$ cat src/rtl/cdc_pulse_arbiter.sv
// Round-robin scheduler sharing one four-phase req/ack crossing among N pulse requesters; grant 1 edge after pend, retire after ack-low.
// Backpressure: events stay latched in pend until served; repeats merge (drop pulse). CDC_ARB_TIMEOUT_EN adds a REQ timeout abort.
module cdc_pulse_arbiter #(
    parameter int N       = 4,
    parameter int ID_W    = 2,
    parameter int TIMEOUT = 64
) (
    input  logic            clk_i,
    input  logic            rst_i,
    input  logic [N-1:0]    pulse_in_i,
    input  logic            ack_sync_i,
    output logic            chan_req_o,
    output logic [ID_W-1:0] chan_id_o,
    output logic [N-1:0]    pend_o,
    output logic [N-1:0]    done_o,
    output logic [N-1:0]    drop_o,
    output logic            busy_o,
    output logic            timeout_err_o
);

    typedef enum logic [1:0] {
        IDLE     = 2'd0,
        REQ      = 2'd1,
        WAIT_LOW = 2'd2
    } state_t;

    if (N < 2 || N > 16 || (1 << ID_W) < N || TIMEOUT < 2 || TIMEOUT > 65535) begin : g_bad_params
        $error("cdc_pulse_arbiter: illegal parameter combination");
    end

    state_t          state_q, state_d;
    logic [ID_W-1:0] ptr_q, ptr_d;
    logic [ID_W-1:0] chan_id_q, chan_id_d;
    logic            chan_req_q, chan_req_d;
    logic [N-1:0]    pend_q, pend_d;
    logic [N-1:0]    done_q, done_d;
    logic [N-1:0]    drop_q, drop_d;
    logic [N-1:0]    grant_clr;
    logic            grant;

    logic            hi_vld, lo_vld, win_vld;
    logic [ID_W-1:0] hi_id, lo_id, win_id;

`ifdef CDC_ARB_TIMEOUT_EN
    logic [15:0]     cnt_q, cnt_d;
    logic            timeout_err_q, timeout_err_d;
`endif

    // Lowest set bit at or above ptr wins; otherwise wrap to the lowest set bit overall.
    always_comb begin
        hi_vld = 1'b0;
        hi_id  = '0;
        lo_vld = 1'b0;
        lo_id  = '0;
        for (int i = N - 1; i >= 0; i--) begin
            if (pend_q[i]) begin
                lo_vld = 1'b1;
                lo_id  = ID_W'(i);
            end
            if (pend_q[i] && (i >= int'(ptr_q))) begin
                hi_vld = 1'b1;
                hi_id  = ID_W'(i);
            end
        end
        win_vld = lo_vld;
        win_id  = hi_vld ? hi_id : lo_id;
    end

    always_comb begin
        state_d    = state_q;
        ptr_d      = ptr_q;
        chan_id_d  = chan_id_q;
        chan_req_d = chan_req_q;
        done_d     = '0;
        grant      = 1'b0;
`ifdef CDC_ARB_TIMEOUT_EN
        cnt_d         = '0;
        timeout_err_d = 1'b0;
`endif
        case (state_q)
            IDLE: begin
                // A lingering ack from an aborted or reset handshake blocks new grants.
                if (win_vld && !ack_sync_i) begin
                    grant      = 1'b1;
                    chan_id_d  = win_id;
                    chan_req_d = 1'b1;
                    state_d    = REQ;
                end
            end
            REQ: begin
                if (ack_sync_i) begin
                    chan_req_d = 1'b0;
                    for (int i = 0; i < N; i++) begin
                        done_d[i] = (chan_id_q == ID_W'(i));
                    end
                    state_d = WAIT_LOW;
                end
`ifdef CDC_ARB_TIMEOUT_EN
                else if (cnt_q == 16'(TIMEOUT - 1)) begin
                    chan_req_d    = 1'b0;
                    timeout_err_d = 1'b1;
                    state_d       = WAIT_LOW;
                end else begin
                    cnt_d = cnt_q + 16'd1;
                end
`endif
            end
            WAIT_LOW: begin
                if (!ack_sync_i) begin
                    ptr_d   = (chan_id_q == ID_W'(N - 1)) ? '0 : chan_id_q + ID_W'(1);
                    state_d = IDLE;
                end
            end
            default: begin
                state_d = IDLE;
            end
        endcase
    end

    // A new pulse on the grant edge re-arms the flag, so the event is served again later.
    always_comb begin
        grant_clr = '0;
        for (int i = 0; i < N; i++) begin
            grant_clr[i] = grant && (win_id == ID_W'(i));
        end
        pend_d = pulse_in_i | (pend_q & ~grant_clr);
        drop_d = pulse_in_i & pend_q & ~grant_clr;
    end

    always_ff @(posedge clk_i) begin
        if (rst_i) begin
            state_q    <= IDLE;
            ptr_q      <= '0;
            chan_id_q  <= '0;
            chan_req_q <= 1'b0;
            pend_q     <= '0;
            done_q     <= '0;
            drop_q     <= '0;
        end else begin
            state_q    <= state_d;
            ptr_q      <= ptr_d;
            chan_id_q  <= chan_id_d;
            chan_req_q <= chan_req_d;
            pend_q     <= pend_d;
            done_q     <= done_d;
            drop_q     <= drop_d;
        end
    end

`ifdef CDC_ARB_TIMEOUT_EN
    always_ff @(posedge clk_i) begin
        if (rst_i) begin
            cnt_q         <= '0;
            timeout_err_q <= 1'b0;
        end else begin
            cnt_q         <= cnt_d;
            timeout_err_q <= timeout_err_d;
        end
    end

    assign timeout_err_o = timeout_err_q;
`else
    assign timeout_err_o = 1'b0;
`endif

    assign chan_req_o = chan_req_q;
    assign chan_id_o  = chan_id_q;
    assign pend_o     = pend_q;
    assign done_o     = done_q;
    assign drop_o     = drop_q;
    assign busy_o     = (state_q != IDLE);

endmodule

$ cat config.mk
export PLATFORM = asap7
export DESIGN_NAME = cdc_pulse_arbiter
export DESIGN_NICKNAME = d
export VERILOG_FILES = /design/src/rtl/cdc_pulse_arbiter.sv
export SDC_FILE = /design/constraint.sdc
export NUM_CORES = 1
export LEC_CHECK = 0
export BUFFER_PORTS_ARGS = -buffer_cell BUFx2_ASAP7_75t_R
export CORE_ASPECT_RATIO = 1.1
export CORE_MARGIN = 1.5
export CORE_UTILIZATION = 52
export CORNER = BC
export DETAILED_ROUTE_END_ITERATION = 12
export PLACE_DENSITY = 0.79
export SLEW_MARGIN = 20
export SYNTH_ARGS = -nofsm -noshare
export SYNTH_HDL_FRONTEND = slang
export SYNTH_SLANG_ARGS = --single-unit
$ cat constraint.sdc
# times in ps, capacitances in fF
create_clock -name clk_i -period 195 [get_ports clk_i]
set_clock_uncertainty 10 [all_clocks]
set_input_delay 9.75 -clock clk_i [delete_from_list [all_inputs] [get_ports clk_i]]
set_output_delay 9.75 -clock clk_i [all_outputs]
set_load 0.5 [all_outputs]
# After elaboration in Yosys (flattened, before gate mapping)

Cells that the tools add are included.

Multipliers: 0
Muxes and demuxes: 25
Reduce and logical (&&, ||, !) cells: 19
Bitwise logic cells: 7
Div/mod/pow operators: 0
$add $sub $neg: 1
Order comparisons: 3
Shift-type cells: 0
Eq/ne operators: 11

Operator list:

| kind                                                | number |
|---|---|
| 2-to-1 mux 2 bit                                    | 12 |
| bitwise AND 4 bit                                   | 3 |
| 2-to-1 mux 1 bit                                    | 11 |
| == test 2 bit (second input constant)               | 5 |
| logical AND 1 bit                                   | 8 |
| == test 2 x 1 -> 1 bit (second input constant)      | 3 |
| logical NOT 2 bit                                   | 3 |
| != test 2 bit (second input constant)               | 3 |
| case mux 2 bit (3 select lines)                     | 1 |
| AND reduction 3 bit                                 | 2 |
| >= comparator 1 x 2 -> 1 bit (first input constant) | 2 |
| NOT 4 bit                                           | 1 |
| OR 4 bit                                            | 1 |
| AND reduction 2 bit                                 | 2 |
| nonzero test 2 bit                                  | 2 |
| OR reduction 3 bit                                  | 1 |
| adder 2 x 1 -> 2 bit (second input constant)        | 1 |
| >= comparator 2 bit (first input constant)          | 1 |
| NOT 1 bit                                           | 2 |
| case mux 1 bit (2 select lines)                     | 1 |
| logical NOT 1 bit                                   | 1 |

Memory bits (writable): 0
Memories kept: 0
Bits in read-only memories: 0
Output and inout bits: 17
Bits in latches: 0
Bits in registers: 19
Bits of input ports: 7

# Logic depth before layout (Yosys ltp)

Gate-level depths: netlist (run 1).

Depth in word-level cells: 11
Gate-level depth with buffers: 6
Depth with buffers taken out: 5

# Worst setup path before layout (run 1)

Ideal clock, no wire load.

Kind: register to register
From: register pend_q[1], in the netlist pend_o[1]
To: register pend_q[1], in the netlist pend_o[1]
Stages on the path, launching flop included: 7
Buffers on the path: 1
Arrival: 152.1 ps
Setup time: 13.0 ps
Setup slack: 19.8 ps
Clock period less this slack: 175.2 ps
Cell sequence: DFFHQNx1 -> AND4x1 -> OR4x1 -> BUFx6f -> INVx2 -> AND4x1 -> AOI211x1

Longest elaborated chain between the ends: 9
Elaborated cells between the ends (all ways): 18
Classes of those cells: eq/ne: 1; mux: 11; bitwise: 3; reduce/logical: 3

RTL lines:

| item                                                              | line    | text |
|---|---|---|
| start: declaration                                                | 35      | `logic [N-1:0] pend_q, pend_d;` |
| start signal: assignment                                          | 144     | `pend_q <= pend_d;` |
| logical AND 1 bit / 2-to-1 mux 1 bit (equally long branches)      | 60, 56  |  |
| 2-to-1 mux 2 bit (tied with other cells) (2 in series)            | 60      | `if (pend_q[i] && (i >= int'(ptr_q))) begin` |
| 2-to-1 mux 2 bit / 2-to-1 mux 1 bit (equally long branches)       | 66, 83  |  |
| == test 2 x 1 -> 1 bit / 2-to-1 mux 1 bit (equally long branches) | 124, 80 |  |
| logical AND 1 bit                                                 | 124     | `grant_clr[i] = grant && (win_id == ID_W'(i));` |
| NOT 4 bit                                                         | 126     | `pend_d = pulse_in_i \| (pend_q & ~grant_clr);` |
| bitwise AND 4 bit (*)                                             | 126     |  |
| OR 4 bit (*)                                                      | 126     |  |

Mark *: on every way between the ends. The rest lies on a longest branch, timed or not.
A chain may end at the register's enable or synchronous reset.

# Final worst setup path (run 1)

From: register pend_q[1], in the netlist pend_o[1]
To: register drop_q[0], in the netlist drop_o[0]

Longest elaborated chain between the ends: 8
Elaborated cells between the ends (all ways): 17
Classes of those cells: mux: 11; bitwise: 2; reduce/logical: 4

RTL lines:

| item                                                         | line    | text |
|---|---|---|
| 2-to-1 mux 1 bit / logical AND 1 bit (equally long branches) | 56, 60  |  |
| 2-to-1 mux 1 bit (tied with other cells)                     | 56      | `if (pend_q[i]) begin` |
| logical AND 1 bit (tied with other cells)                    | 83      | `if (win_vld && !ack_sync_i) begin` |
| 2-to-1 mux 1 bit / 2-to-1 mux 2 bit (equally long branches)  | 83, 66  |  |
| 2-to-1 mux 1 bit / logical NOT 2 bit (equally long branches) | 80, 124 |  |
| logical AND 1 bit (*)                                        | 124     |  |
| NOT 4 bit (*)                                                | 127     | `drop_d = pulse_in_i & pend_q & ~grant_clr;` |
| bitwise AND 4 bit (*)                                        | 127     |  |
| end signal: assignment                                       | 146     | `drop_q <= drop_d;` |
| end: declaration                                             | 37      | `logic [N-1:0] drop_q, drop_d;` |

Marked as above.

==> results of run 1 <==
[how the worst max path moves through the flow]
stage	slack [ps]	from	endpoint	cells past startpoint
floorplan	20	pend_o[1]	pend_o[1]	6
global placement	16	pend_o[1]	pend_o[1]	5
detailed placement	14	pend_o[1]	pend_o[1]	5
CTS	4	pend_o[1]	drop_o[0]	6
global route	0.7	pend_o[1]	drop_o[0]	6
finish	2	pend_o[1]	drop_o[0]	6
[sequential cells by signal, summed over array words and instances (netlist names)]
name        count
drop_o          4
chan_req_o      1
pend_o          4
ptr_q           2
done_o          4
chan_id_o       2
state_q         2
[stage by stage]
stage / utilization (%) / worst slack, ps
2_1_floorplan: - / 19.84
3_3_place_gp: 66.34 / 15.64
3_5_place_dp: 66.34 / 13.54
4_1_cts: 73.51 / 3.949
5_1_grt: 73.51 / 0.6839
6_report: 73.51 / 2.093
[cell families after synthesis]
group,Yosys count,share of synthesized area [%]
buf+inv,27,11.72
simple gates,26,19.43
xor+xnor,1,1.264
compound gates,26,23.56
other cells,1,0.3448
flops,19,43.68
[worst register-to-register path: stages (launching register included)]
cell and delay (ps):
DFFHQNx1 57, INVx3 14, OA21x2 17, OA222x2 31, OR3x1 18, AND4x2 26
BUFx2 13
[area by class of cell]
class	instances	area [sq um]
repair buffers	39	2.858
inverters	22	1.035
well taps	36	1.050
clock buffers	4	0.4520
flip-flops and latches	19	5.540
tie cells	1	0.04374
multi-input cells	53	5.613
fillers	136	5.978
[timing repair]
item / 4_1_cts / 5_1_grt
endpoints found under the hold margin: 16 / 0
hold buffers: 16 / 0
endpoints found under the setup margin: 0 / 0
[layout by cell type (no fill, tap or decap), drive strengths merged]
cell    instances
AND2            2
AND3            3
AND4            3
AND5            4
AO21            3
AO22            1
AOI21           3
AOI211          1
AOI22           2
BUF            43
DFFHQN         19
INV            22
NAND2           6
OA21           10
OA211           4
OA222           1
OAI21           1
OR2             3
OR3             4
OR4             1
TIELO           1
XOR2            1
[power by group]
group | total [uW] | switching [uW] | internal [uW]
Clock | 102 | 47.0 | 55.5
Combinational | 72.4 | 33.6 | 38.8
Sequential | 166 | 9.67 | 156
Total | 341 | 90.3 | 251
[routing by layer]
layer	global-route usage, %	vias to the layer above
M1	-	410
M2	9.807	496
M3	10.24	51
M4	1.653	17
M5	2.628	0
M6	0	0
M7	0	-
==> PnR_summary.wiki, run 1 <==
{| class="wikitable"
! Metric !! Value
|-
| Number of buffers and inverters on the critical path || 2
|-
| Worst Reg-to-Reg Cells || 6
|-
| Vias/cell || 5.598
|-
| Min Clock Period, post-route || 192.9 ps
|-
| Hold Crit Depth || 4
|-
| Hold Vio Cnt, Final || 0
|-
| Asr flop ratio synth || 0%
|-
| Capture point of the worst reg-to-reg path || drop_o[0]
|-
| CTS-repair resized insts || 0
|-
| IO Port Bufs || 22
|-
| Via count of the first global-routing pass || slightly below 1000
|-
| Critical path's largest stage delay || ~57 ps
|-
| Non-Filler Instances || 174
|-
| Clock root cell || BUFx2
|-
| Slowest cell on crit path || DFFHQNx1
|-
| Unique masters post-synth || 27
|-
| Cell area after synthesis || ~13 sq um
|-
| Capturing element type of the critical path || flop
|-
| Sink count of the clock tree || 19
|-
| Delay-heaviest family, CP || flip-flops
|-
| Area Overhead vs Synth || 30.80%
|-
| Most common cell in the synthesized netlist || DFFHQNx1
|-
| Initial core utilization || about 56%
|-
| Status || finished clean
|-
| Sum of negative setup slack || 0 ps
|-
| Area of the core || 22.57 sq um
|-
| Timing-limited maximum frequency || around 5.2 GHz
|-
| Post-layout nets || 146
|-
| Total wirelength of the detailed-routed design || 242 um
|-
| Most frequent cells after synthesis || DFFHQNx1, INVx1, OA21x2
|-
| Arrival time worst endpoint || between 200 and 250 ps
|-
| H-tree levels || 1
|-
| Largest cells by area after synthesis || DFFHQNx1, OA21x2, INVx1
|-
| Num rows || 18
|-
| Iteration-0 DRC Markers || 25
|-
| Post-synth top area cell || DFFHQNx1
|-
| Worst Max-Slew Pin Slew || 66.72 ps
|-
| TritonCTS clock tree || built
|-
| Max Cap Viol || 0
|-
| Critical path launch point type || flop
|-
| Worst IR drop on VDD || 7.752 mV
|-
| Syn avg cell area || 0.1269 sq um
|-
| Leftover overflow at the end of global routing || 0
|-
| Number of vias in the routed layout || 974
|-
| Post-CTS setup buffers || 0
|-
| Headroom to the max-slew limit || 79.15%
|-
| Critical Setup Path Class || flop to flop
|-
| PwrDens || 20550 nW/um^2
|-
| Sequential share of the synthesized area || 43.68%
|-
| Worst-path maximum fanout || 5
|-
| Syn nets || 107
|-
| WHS Endpoint || pend_o[0]
|-
| Number of flip-flops and latches in the synthesized netlist || 19
|-
| Horiz. Die Dim || 7.709 um
|-
| Final antenna diode count || 0
|-
| Latest clock arrival within the worst-skew pair || ~35 ps
|-
| Pin count of the biggest net entering global routing || 16
|-
| Top flip-flop cell by instance count after synthesis || DFFHQNx1
|-
| Clk slew on worst S/H paths || 25 ps
|-
| Antenna-violating nets left || 0
|-
| Number of synthesis warnings || 1
|-
| Post-place instance area || 14.97 sq um
|-
| Yosys top cell area share || roughly 44%
|-
| First-pass GRT wire length || a little over 400 um
|-
| Worst Path Required || 212 ps
|-
| First drt pass iteration count || 3
|-
| Routed wire length per instance || 1.391 um
|-
| Reg2Reg Launch Point || pend_o[1]
|-
| Weighted congestion reported at the end of routability-driven placement || 0.4823
|-
| Max-slew violations || 0
|-
| Finished Cell Area || 16.59 sq um
|-
| Ratio of final minimum period to clock period || 98.93%
|-
| Cells along the critical path || INVx3 -> OA21x2 -> OA222x2 -> OR3x1 -> AND4x2 -> BUFx2
|-
| Top layer in use || M5
|-
| Fraction of final layout cells with drive strength greater than 1 || 50.00%
|-
| Worst Min Path Start || pulse_in_i[0]
|-
| Total GRT Usage || under 10%
|-
| Type of the worst min-delay path || primary input to flop
|-
| Ports || 24
|-
| Post-synthesis instance total || 100
|-
| P_leak || between 0.009 and 0.01 uW
|-
| Unrepaired setup endpoints after global routing || no
|-
| TritonCTS buffer count || 3
|-
| Number of buffers between clock root and the deepest sink || 2
|-
| Final setup violation count || 0
|-
| M3 Routed Length || 118 um
|-
| Die height || between 8 and 9 um
|-
| Die Area || 63.06 sq um
|-
| Sum of M4 wire segment lengths after detailed routing || 17 um
|-
| Total Power || ~340 uW
|-
| Wire length on M2 || 91 um
|-
| Estimated wirelength of the detail-placed design || 182.5 um
|-
| Final hold slack || 2.353 ps
|-
| Number of cells after detailed placement || 154
|-
| Residual DRC count || 0
|-
| Register-to-register setup slack || approximately 2.1 ps
|}
Note: power is estimated with default switching activity, not from simulation.
==> inputs of run 2 (changes only) <==
CORE_ASPECT_RATIO = default   (was 1.1)
SLEW_MARGIN = default   (was 20)
==> run 2 against run 1 <==
Against the previous run:
- total power is 9.1% lower
- die area barely moved
- sequential share of layout area up 0.75 points
- critical path depth is 1 lower
- first-iteration DRC count fell by 64%
- non-clock buffer count decreased by 2
==> PnR_summary.wiki, run 2 (synthesis gave the netlist of run 1 again) <==
{| class="wikitable"
! Metric !! Value
|-
| Estimated wirelength of the detail-placed design || 181.9 um
|-
| TritonCTS clock tree || built
|-
| Weighted congestion reported at the end of routability-driven placement || 0.5157
|-
| Num rows || 17
|-
| Initial core utilization || between 50 and 60%
|-
| CTS-repair resized insts || 0
|-
| P_leak || 0.009161 uW
|-
| Area Overhead vs Synth || 27.93%
|-
| Sum of negative setup slack || 0 ps
|-
| Antenna-violating nets left || 0
|-
| Arrival time worst endpoint || 198 ps
|-
| Critical path's largest stage delay || between 50 and 60 ps
|-
| Vias/cell || approximately 5.9
|-
| Clock root cell || BUFx2
|-
| Number of vias in the routed layout || 995
|-
| Part of the total power dissipated in the clock network || 23.2%
|-
| Max-slew violations || 0
|-
| Post-layout nets || 144
|-
| Wire length on M2 || 85 um
|-
| Headroom to the max-slew limit || 78.44%
|-
| M3 Routed Length || 119 um
|-
| Worst IR drop on VDD || 6.726 mV
|-
| TritonCTS buffer count || 3
|-
| Critical Setup Path Class || flop to flop
|-
| Total wirelength of the detailed-routed design || 242 um
|-
| Register-to-register setup slack || 15 ps
|-
| Fraction of final layout cells with drive strength greater than 1 || 49.26%
|-
| Max Cap Viol || 0
|-
| Routed wire length per instance || 1.424 um
|-
| Iteration-0 DRC Markers || 9
|-
| Cells along the critical path || AND4x1 -> OR4x1 -> BUFx3 -> AOI21x1 -> BUFx2
|-
| Final antenna diode count || 0
|-
| Number of buffers between clock root and the deepest sink || 2
|-
| Total GRT Usage || 4.838%
|-
| Sum of M4 wire segment lengths after detailed routing || 27 um
|-
| Clk slew on worst S/H paths || 24 ps
|-
| Worst Reg-to-Reg Cells || 5
|-
| Latest clock arrival within the worst-skew pair || 33 ps
|-
| Least setup slack across all paths after layout || around 15 ps
|-
| Number of buffers and inverters on the critical path || 2
|-
| Power share of the sequential group || 53.6%
|-
| Critical path launch point type || flop
|-
| Sink count of the clock tree || 19
|-
| Worst Path Required || 213 ps
|-
| Residual DRC count || 0
|-
| Ports || 24
|-
| Leftover overflow at the end of global routing || 0
|-
| Capturing element type of the critical path || flop
|-
| Hold Vio Cnt, Final || 0
|-
| First drt pass iteration count || 2
|-
| Final setup violation count || 0
|-
| H-tree levels || 1
|-
| Die height || 7.938 um
|-
| Via count of the first global-routing pass || roughly 900
|-
| Power share of the combinational group || 23.2%
|-
| Area of the core || approximately 23 sq um
|-
| Post-Place Setup Slack || 14.15 ps
|-
| Die Area || 63.01 sq um
|-
| Status || finished clean
|-
| Unrepaired setup endpoints after global routing || no
|-
| Type of the worst min-delay path || primary input to flop
|-
| Delay-heaviest family, CP || simple AND/OR/NAND/NOR gates
|-
| Pin count of the biggest net entering global routing || 16
|-
| Min Clock Period, post-route || 180.4 ps
|-
| IO Port Bufs || 22
|-
| Worst Min Path Start || pulse_in_i[0]
|-
| Slowest cell on crit path || DFFHQNx1
|-
| Switching part of the total power || 28.25%
|-
| Hold-fix buffers, CTS || 14
|-
| Psw || 87.55 uW
|-
| PwrDens || between 15000 and 20000 nW/um^2
|-
| WHS Endpoint || drop_o[0]
|-
| Post-CTS setup buffers || 0
|-
| Ratio of final minimum period to clock period || between 90 and 100%
|-
| Horiz. Die Dim || between 7 and 8 um
|-
| Timing-limited maximum frequency || roughly 5.5 GHz
|-
| Most frequent cells in the layout || BUFx2, DFFHQNx1, INVx1
|-
| Hold Crit Depth || 4
|-
| Capture point of the worst reg-to-reg path || chan_req_o
|-
| Cell internal power dissipation || 222.3 uW
|-
| First-pass GRT wire length || 381 um
|-
| Final hold slack || 0.7164 ps
|-
| Most common cell after layout, fill and taps aside || BUFx2
|-
| Worst Max-Slew Pin Slew || 68.98 ps
|-
| Reg2Reg Launch Point || pend_o[1]
|-
| Worst-path maximum fanout || 7
|}
-- run 2: changes by cell type in the layout (fill, tap and decap cells not counted), sizes merged --
cell	previous run	this run
BUF	43	41
-- run 2: worst max-delay path by stage --
stage | slack [ps] | end | depth (start not counted) | from
after CTS | 15 | chan_req_o | 5 | pend_o[1]
after global placement | 15 | drop_o[0] | 5 | pend_o[1]
after detailed placement | 14 | pend_o[1] | 5 | pend_o[1]
final | 15 | chan_req_o | 5 | pend_o[1]
after global routing | 10 | chan_req_o | 5 | pend_o[1]
after floorplan | 20 | pend_o[1] | 6 | pend_o[1]
-- run 2: worst reg2reg max path, delay by kind of cell (launching register included) --
kind                   cells  stage delay, ps
AND/OR/NAND/NOR            2              62
buffers and inverters      2              38
flip-flops                 1              57
AO/OA/AOI/OAI              1               8
-- run 2: cell type report --
| type | count | area, sq um |
|---|---|---|
| Clock buffer | 4 | 0.2916 |
| Fill cell | 120 | 6.328 |
| Inverter | 22 | 1.035 |
| Multi-Input combinational cell | 53 | 5.613 |
| Sequential cell | 19 | 5.540 |
| Tap cell | 34 | 0.9914 |
| Tie cell | 1 | 0.04374 |
| Timing Repair Buffer | 37 | 2.712 |
-- run 2: routing by layer --
layer,GRT usage [%],vias up,share of wire [%]
M2,9.452,523,35
M7,0,-,0
M4,2.730,16,11
M3,9.871,50,49
M6,0,0,0
M5,1.457,0,4.1
M1,-,406,-
-- run 2: through the flow --
step	util, %	total power, uW	instances	area (sq um)
global route	71.95	318.5	170	16.23
floorplan	-	221.7	100	12.68
finish	71.95	309.9	170	16.23
CTS	71.95	310.8	170	16.23
global placement	66.13	236.2	152	14.92
detailed placement	66.13	236.8	152	14.92
-- run 2: power groups by stage --
stage	Combinational, uW	Sequential (uW)	Clock, uW
CTS	72.0	166	72.9
global route	75.4	167	76.3
floorplan	51.4	170	0
finish	72.0	166	71.8
detailed placement	65.1	172	0
global placement	64.4	172	0
==> inputs of run 3 (changes only) <==
CORE_MARGIN = 3   (was 1.5)
==> run 3 against run 2 <==
Against the previous run:
- cell area rose by 2.0%
- non-clock buffer count rose by 2
- critical path depth did not move
- clock-buffer cell count did not move
- fmax fell by 0.19%
- largest power group unchanged
==> PnR_summary.wiki, run 3 (synthesis gave the netlist of run 1 again) <==
{| class="wikitable"
! Metric !! Value
|-
| First-pass GRT wire length || 454 um
|-
| Post-CTS setup buffers || 0
|-
| Critical Setup Path Class || flop to flop
|-
| Die Area || 119.6 sq um
|-
| Number of cells after detailed placement || roughly 150
|-
| Residual DRC count || 0
|-
| Vias/cell || 5.814
|-
| Capturing element type of the critical path || flop
|-
| Iteration-0 DRC Markers || 2
|-
| Non-Filler Instances || 172
|-
| Number of buffers between clock root and the deepest sink || 2
|-
| Hold Vio Cnt, Final || 0
|-
| TritonCTS buffer count || 3
|-
| Number of vias in the routed layout || 1000
|-
| Delay-heaviest family, CP || simple AND/OR/NAND/NOR gates
|-
| IO Port Bufs || 22
|-
| Ports || 24
|-
| Most frequent cells in the layout || BUFx2, DFFHQNx1, INVx1
|-
| Timing-limited maximum frequency || 5.531 GHz
|-
| Worst Path Required || between 200 and 250 ps
|-
| Leftover overflow at the end of global routing || 0
|-
| Worst-path maximum fanout || 9
|-
| Type of the worst min-delay path || primary input to flop
|-
| Initial core utilization || 56.24%
|-
| Worst IR drop on VDD || 9.062 mV
|-
| Sum of negative setup slack || 0 ps
|-
| Fraction of final layout cells with drive strength greater than 1 || roughly 50%
|-
| PwrDens || a little over 20000 nW/um^2
|-
| Max-slew violations || 0
|-
| Least setup slack across all paths after layout || about 14 ps
|-
| First drt pass iteration count || 2
|-
| Final antenna diode count || 0
|-
| Min Clock Period, post-route || 180.8 ps
|-
| TritonCTS clock tree || built
|-
| P_leak || 0.009533 uW
|-
| Die height || 10.94 um
|-
| Unrepaired setup endpoints after global routing || no
|-
| Horiz. Die Dim || 10.94 um
|-
| Max Cap Viol || 0
|-
| Area of the core || about 23 sq um
|-
| Antenna-violating nets left || 0
|-
| Latest clock arrival within the worst-skew pair || 33 ps
|-
| Critical path launch point type || flop
|-
| H-tree levels || 1
|-
| Post-Place Setup Slack || about 13 ps
|-
| Post-layout nets || 146
|-
| Arrival time worst endpoint || approximately 200 ps
|-
| Routed wire length per instance || 1.674 um
|-
| Num rows || 17
|-
| Final setup violation count || 0
|-
| Total wirelength of the detailed-routed design || 288 um
|-
| Slowest cell on crit path || DFFHQNx1
|-
| Worst Max-Slew Pin Slew || ~70 ps
|-
| Headroom to the max-slew limit || 78.25%
|-
| Total Power || 341.0 uW
|-
| Sink count of the clock tree || 19
|-
| Layout Utilization || between 70% and 80%
|-
| Total GRT Usage || 2.916%
|-
| Area Overhead vs Synth || 30.46%
|-
| Clock root cell || BUFx2
|-
| Pin count of the biggest net entering global routing || 16
|-
| Ratio of final minimum period to clock period || 92.72%
|-
| Estimated wirelength of the detail-placed design || about 230 um
|-
| Status || finished clean
|-
| Via count of the first global-routing pass || 959
|-
| Number of buffers and inverters on the critical path || 1
|-
| Clk slew on worst S/H paths || 24 ps
|-
| Weighted congestion reported at the end of routability-driven placement || 0.4933
|-
| Critical path's largest stage delay || around 52 ps
|-
| Number of filler cells placed in the layout || 119
|-
| Most common cell after layout, fill and taps aside || BUFx2
|-
| Cells along the critical path || AND4x1 -> OR4x1 -> INVx2 -> NAND2x1 -> OA21x2
|}
run 3: final cells by class:
cell class                 instances  area, sq um  share of cell area [%]
clock buffer                       4       0.4520                   2.731
sequential                        19        5.540                   33.48
inverter                          22        1.035                   6.256
multi-input combinational         53        5.613                   33.92
timing repair buffer              39        2.872                   17.36
tap                               34       0.9914                   5.991
tie                                1      0.04374                  0.2643
run 3: path summary, 6_finish.rpt:
kind / startpoint / endpoint / slack (ps) / cells past startpoint
setup / recovery: pend_o[0] / drop_o[1] / 14 / 5
hold / removal: pulse_in_i[0] / drop_o[0] / 1 / 4
setup reg to reg: pend_o[0] / drop_o[1] / 14 / 5
hold reg to reg: chan_req_o / chan_req_o / 37 / 2
run 3: worst min-delay path, stage by stage:
cell    delay (ps)
BUFx2           10
BUFx2           13
BUFx2           13
AND4x2          12
run 3: per-stage QoR:
stage                     area (sq um)  hold slack [ps]
after CTS                        16.55          0.01690
after detailed placement         15.00            13.57
after global routing             16.55           0.2710
after floorplan                  12.68           0.5772
final                            16.55            1.161
after global placement           15.00            13.85
run 3: where the power goes:
group	internal (uW)	switching (uW)	total [uW]
Sequential	156	8.75	165
Combinational	38.4	35.3	73.7
Clock	55.5	46.5	102
run 3: routing by layer:
| layer | up-vias | part of all wire [%] | track usage [%] | wire length, um |
|---|---|---|---|---|
| M7 | - | 0 | 0 | 0 |
| M6 | 0 | 0 | 0 | 0 |
| M5 | 0 | 6.6 | 1.292 | 19 |
| M4 | 13 | 15 | 2.136 | 42 |
| M3 | 60 | 47 | 5.725 | 134 |
| M2 | 517 | 32 | 5.127 | 92 |
| M1 | 410 | - | - | - |
run 3: timing repair:
item / 4_1_cts / 5_1_grt
hold endpoints to repair: 16 / 0
hold buffers: 15 / 0
resized for setup: 0 / 0
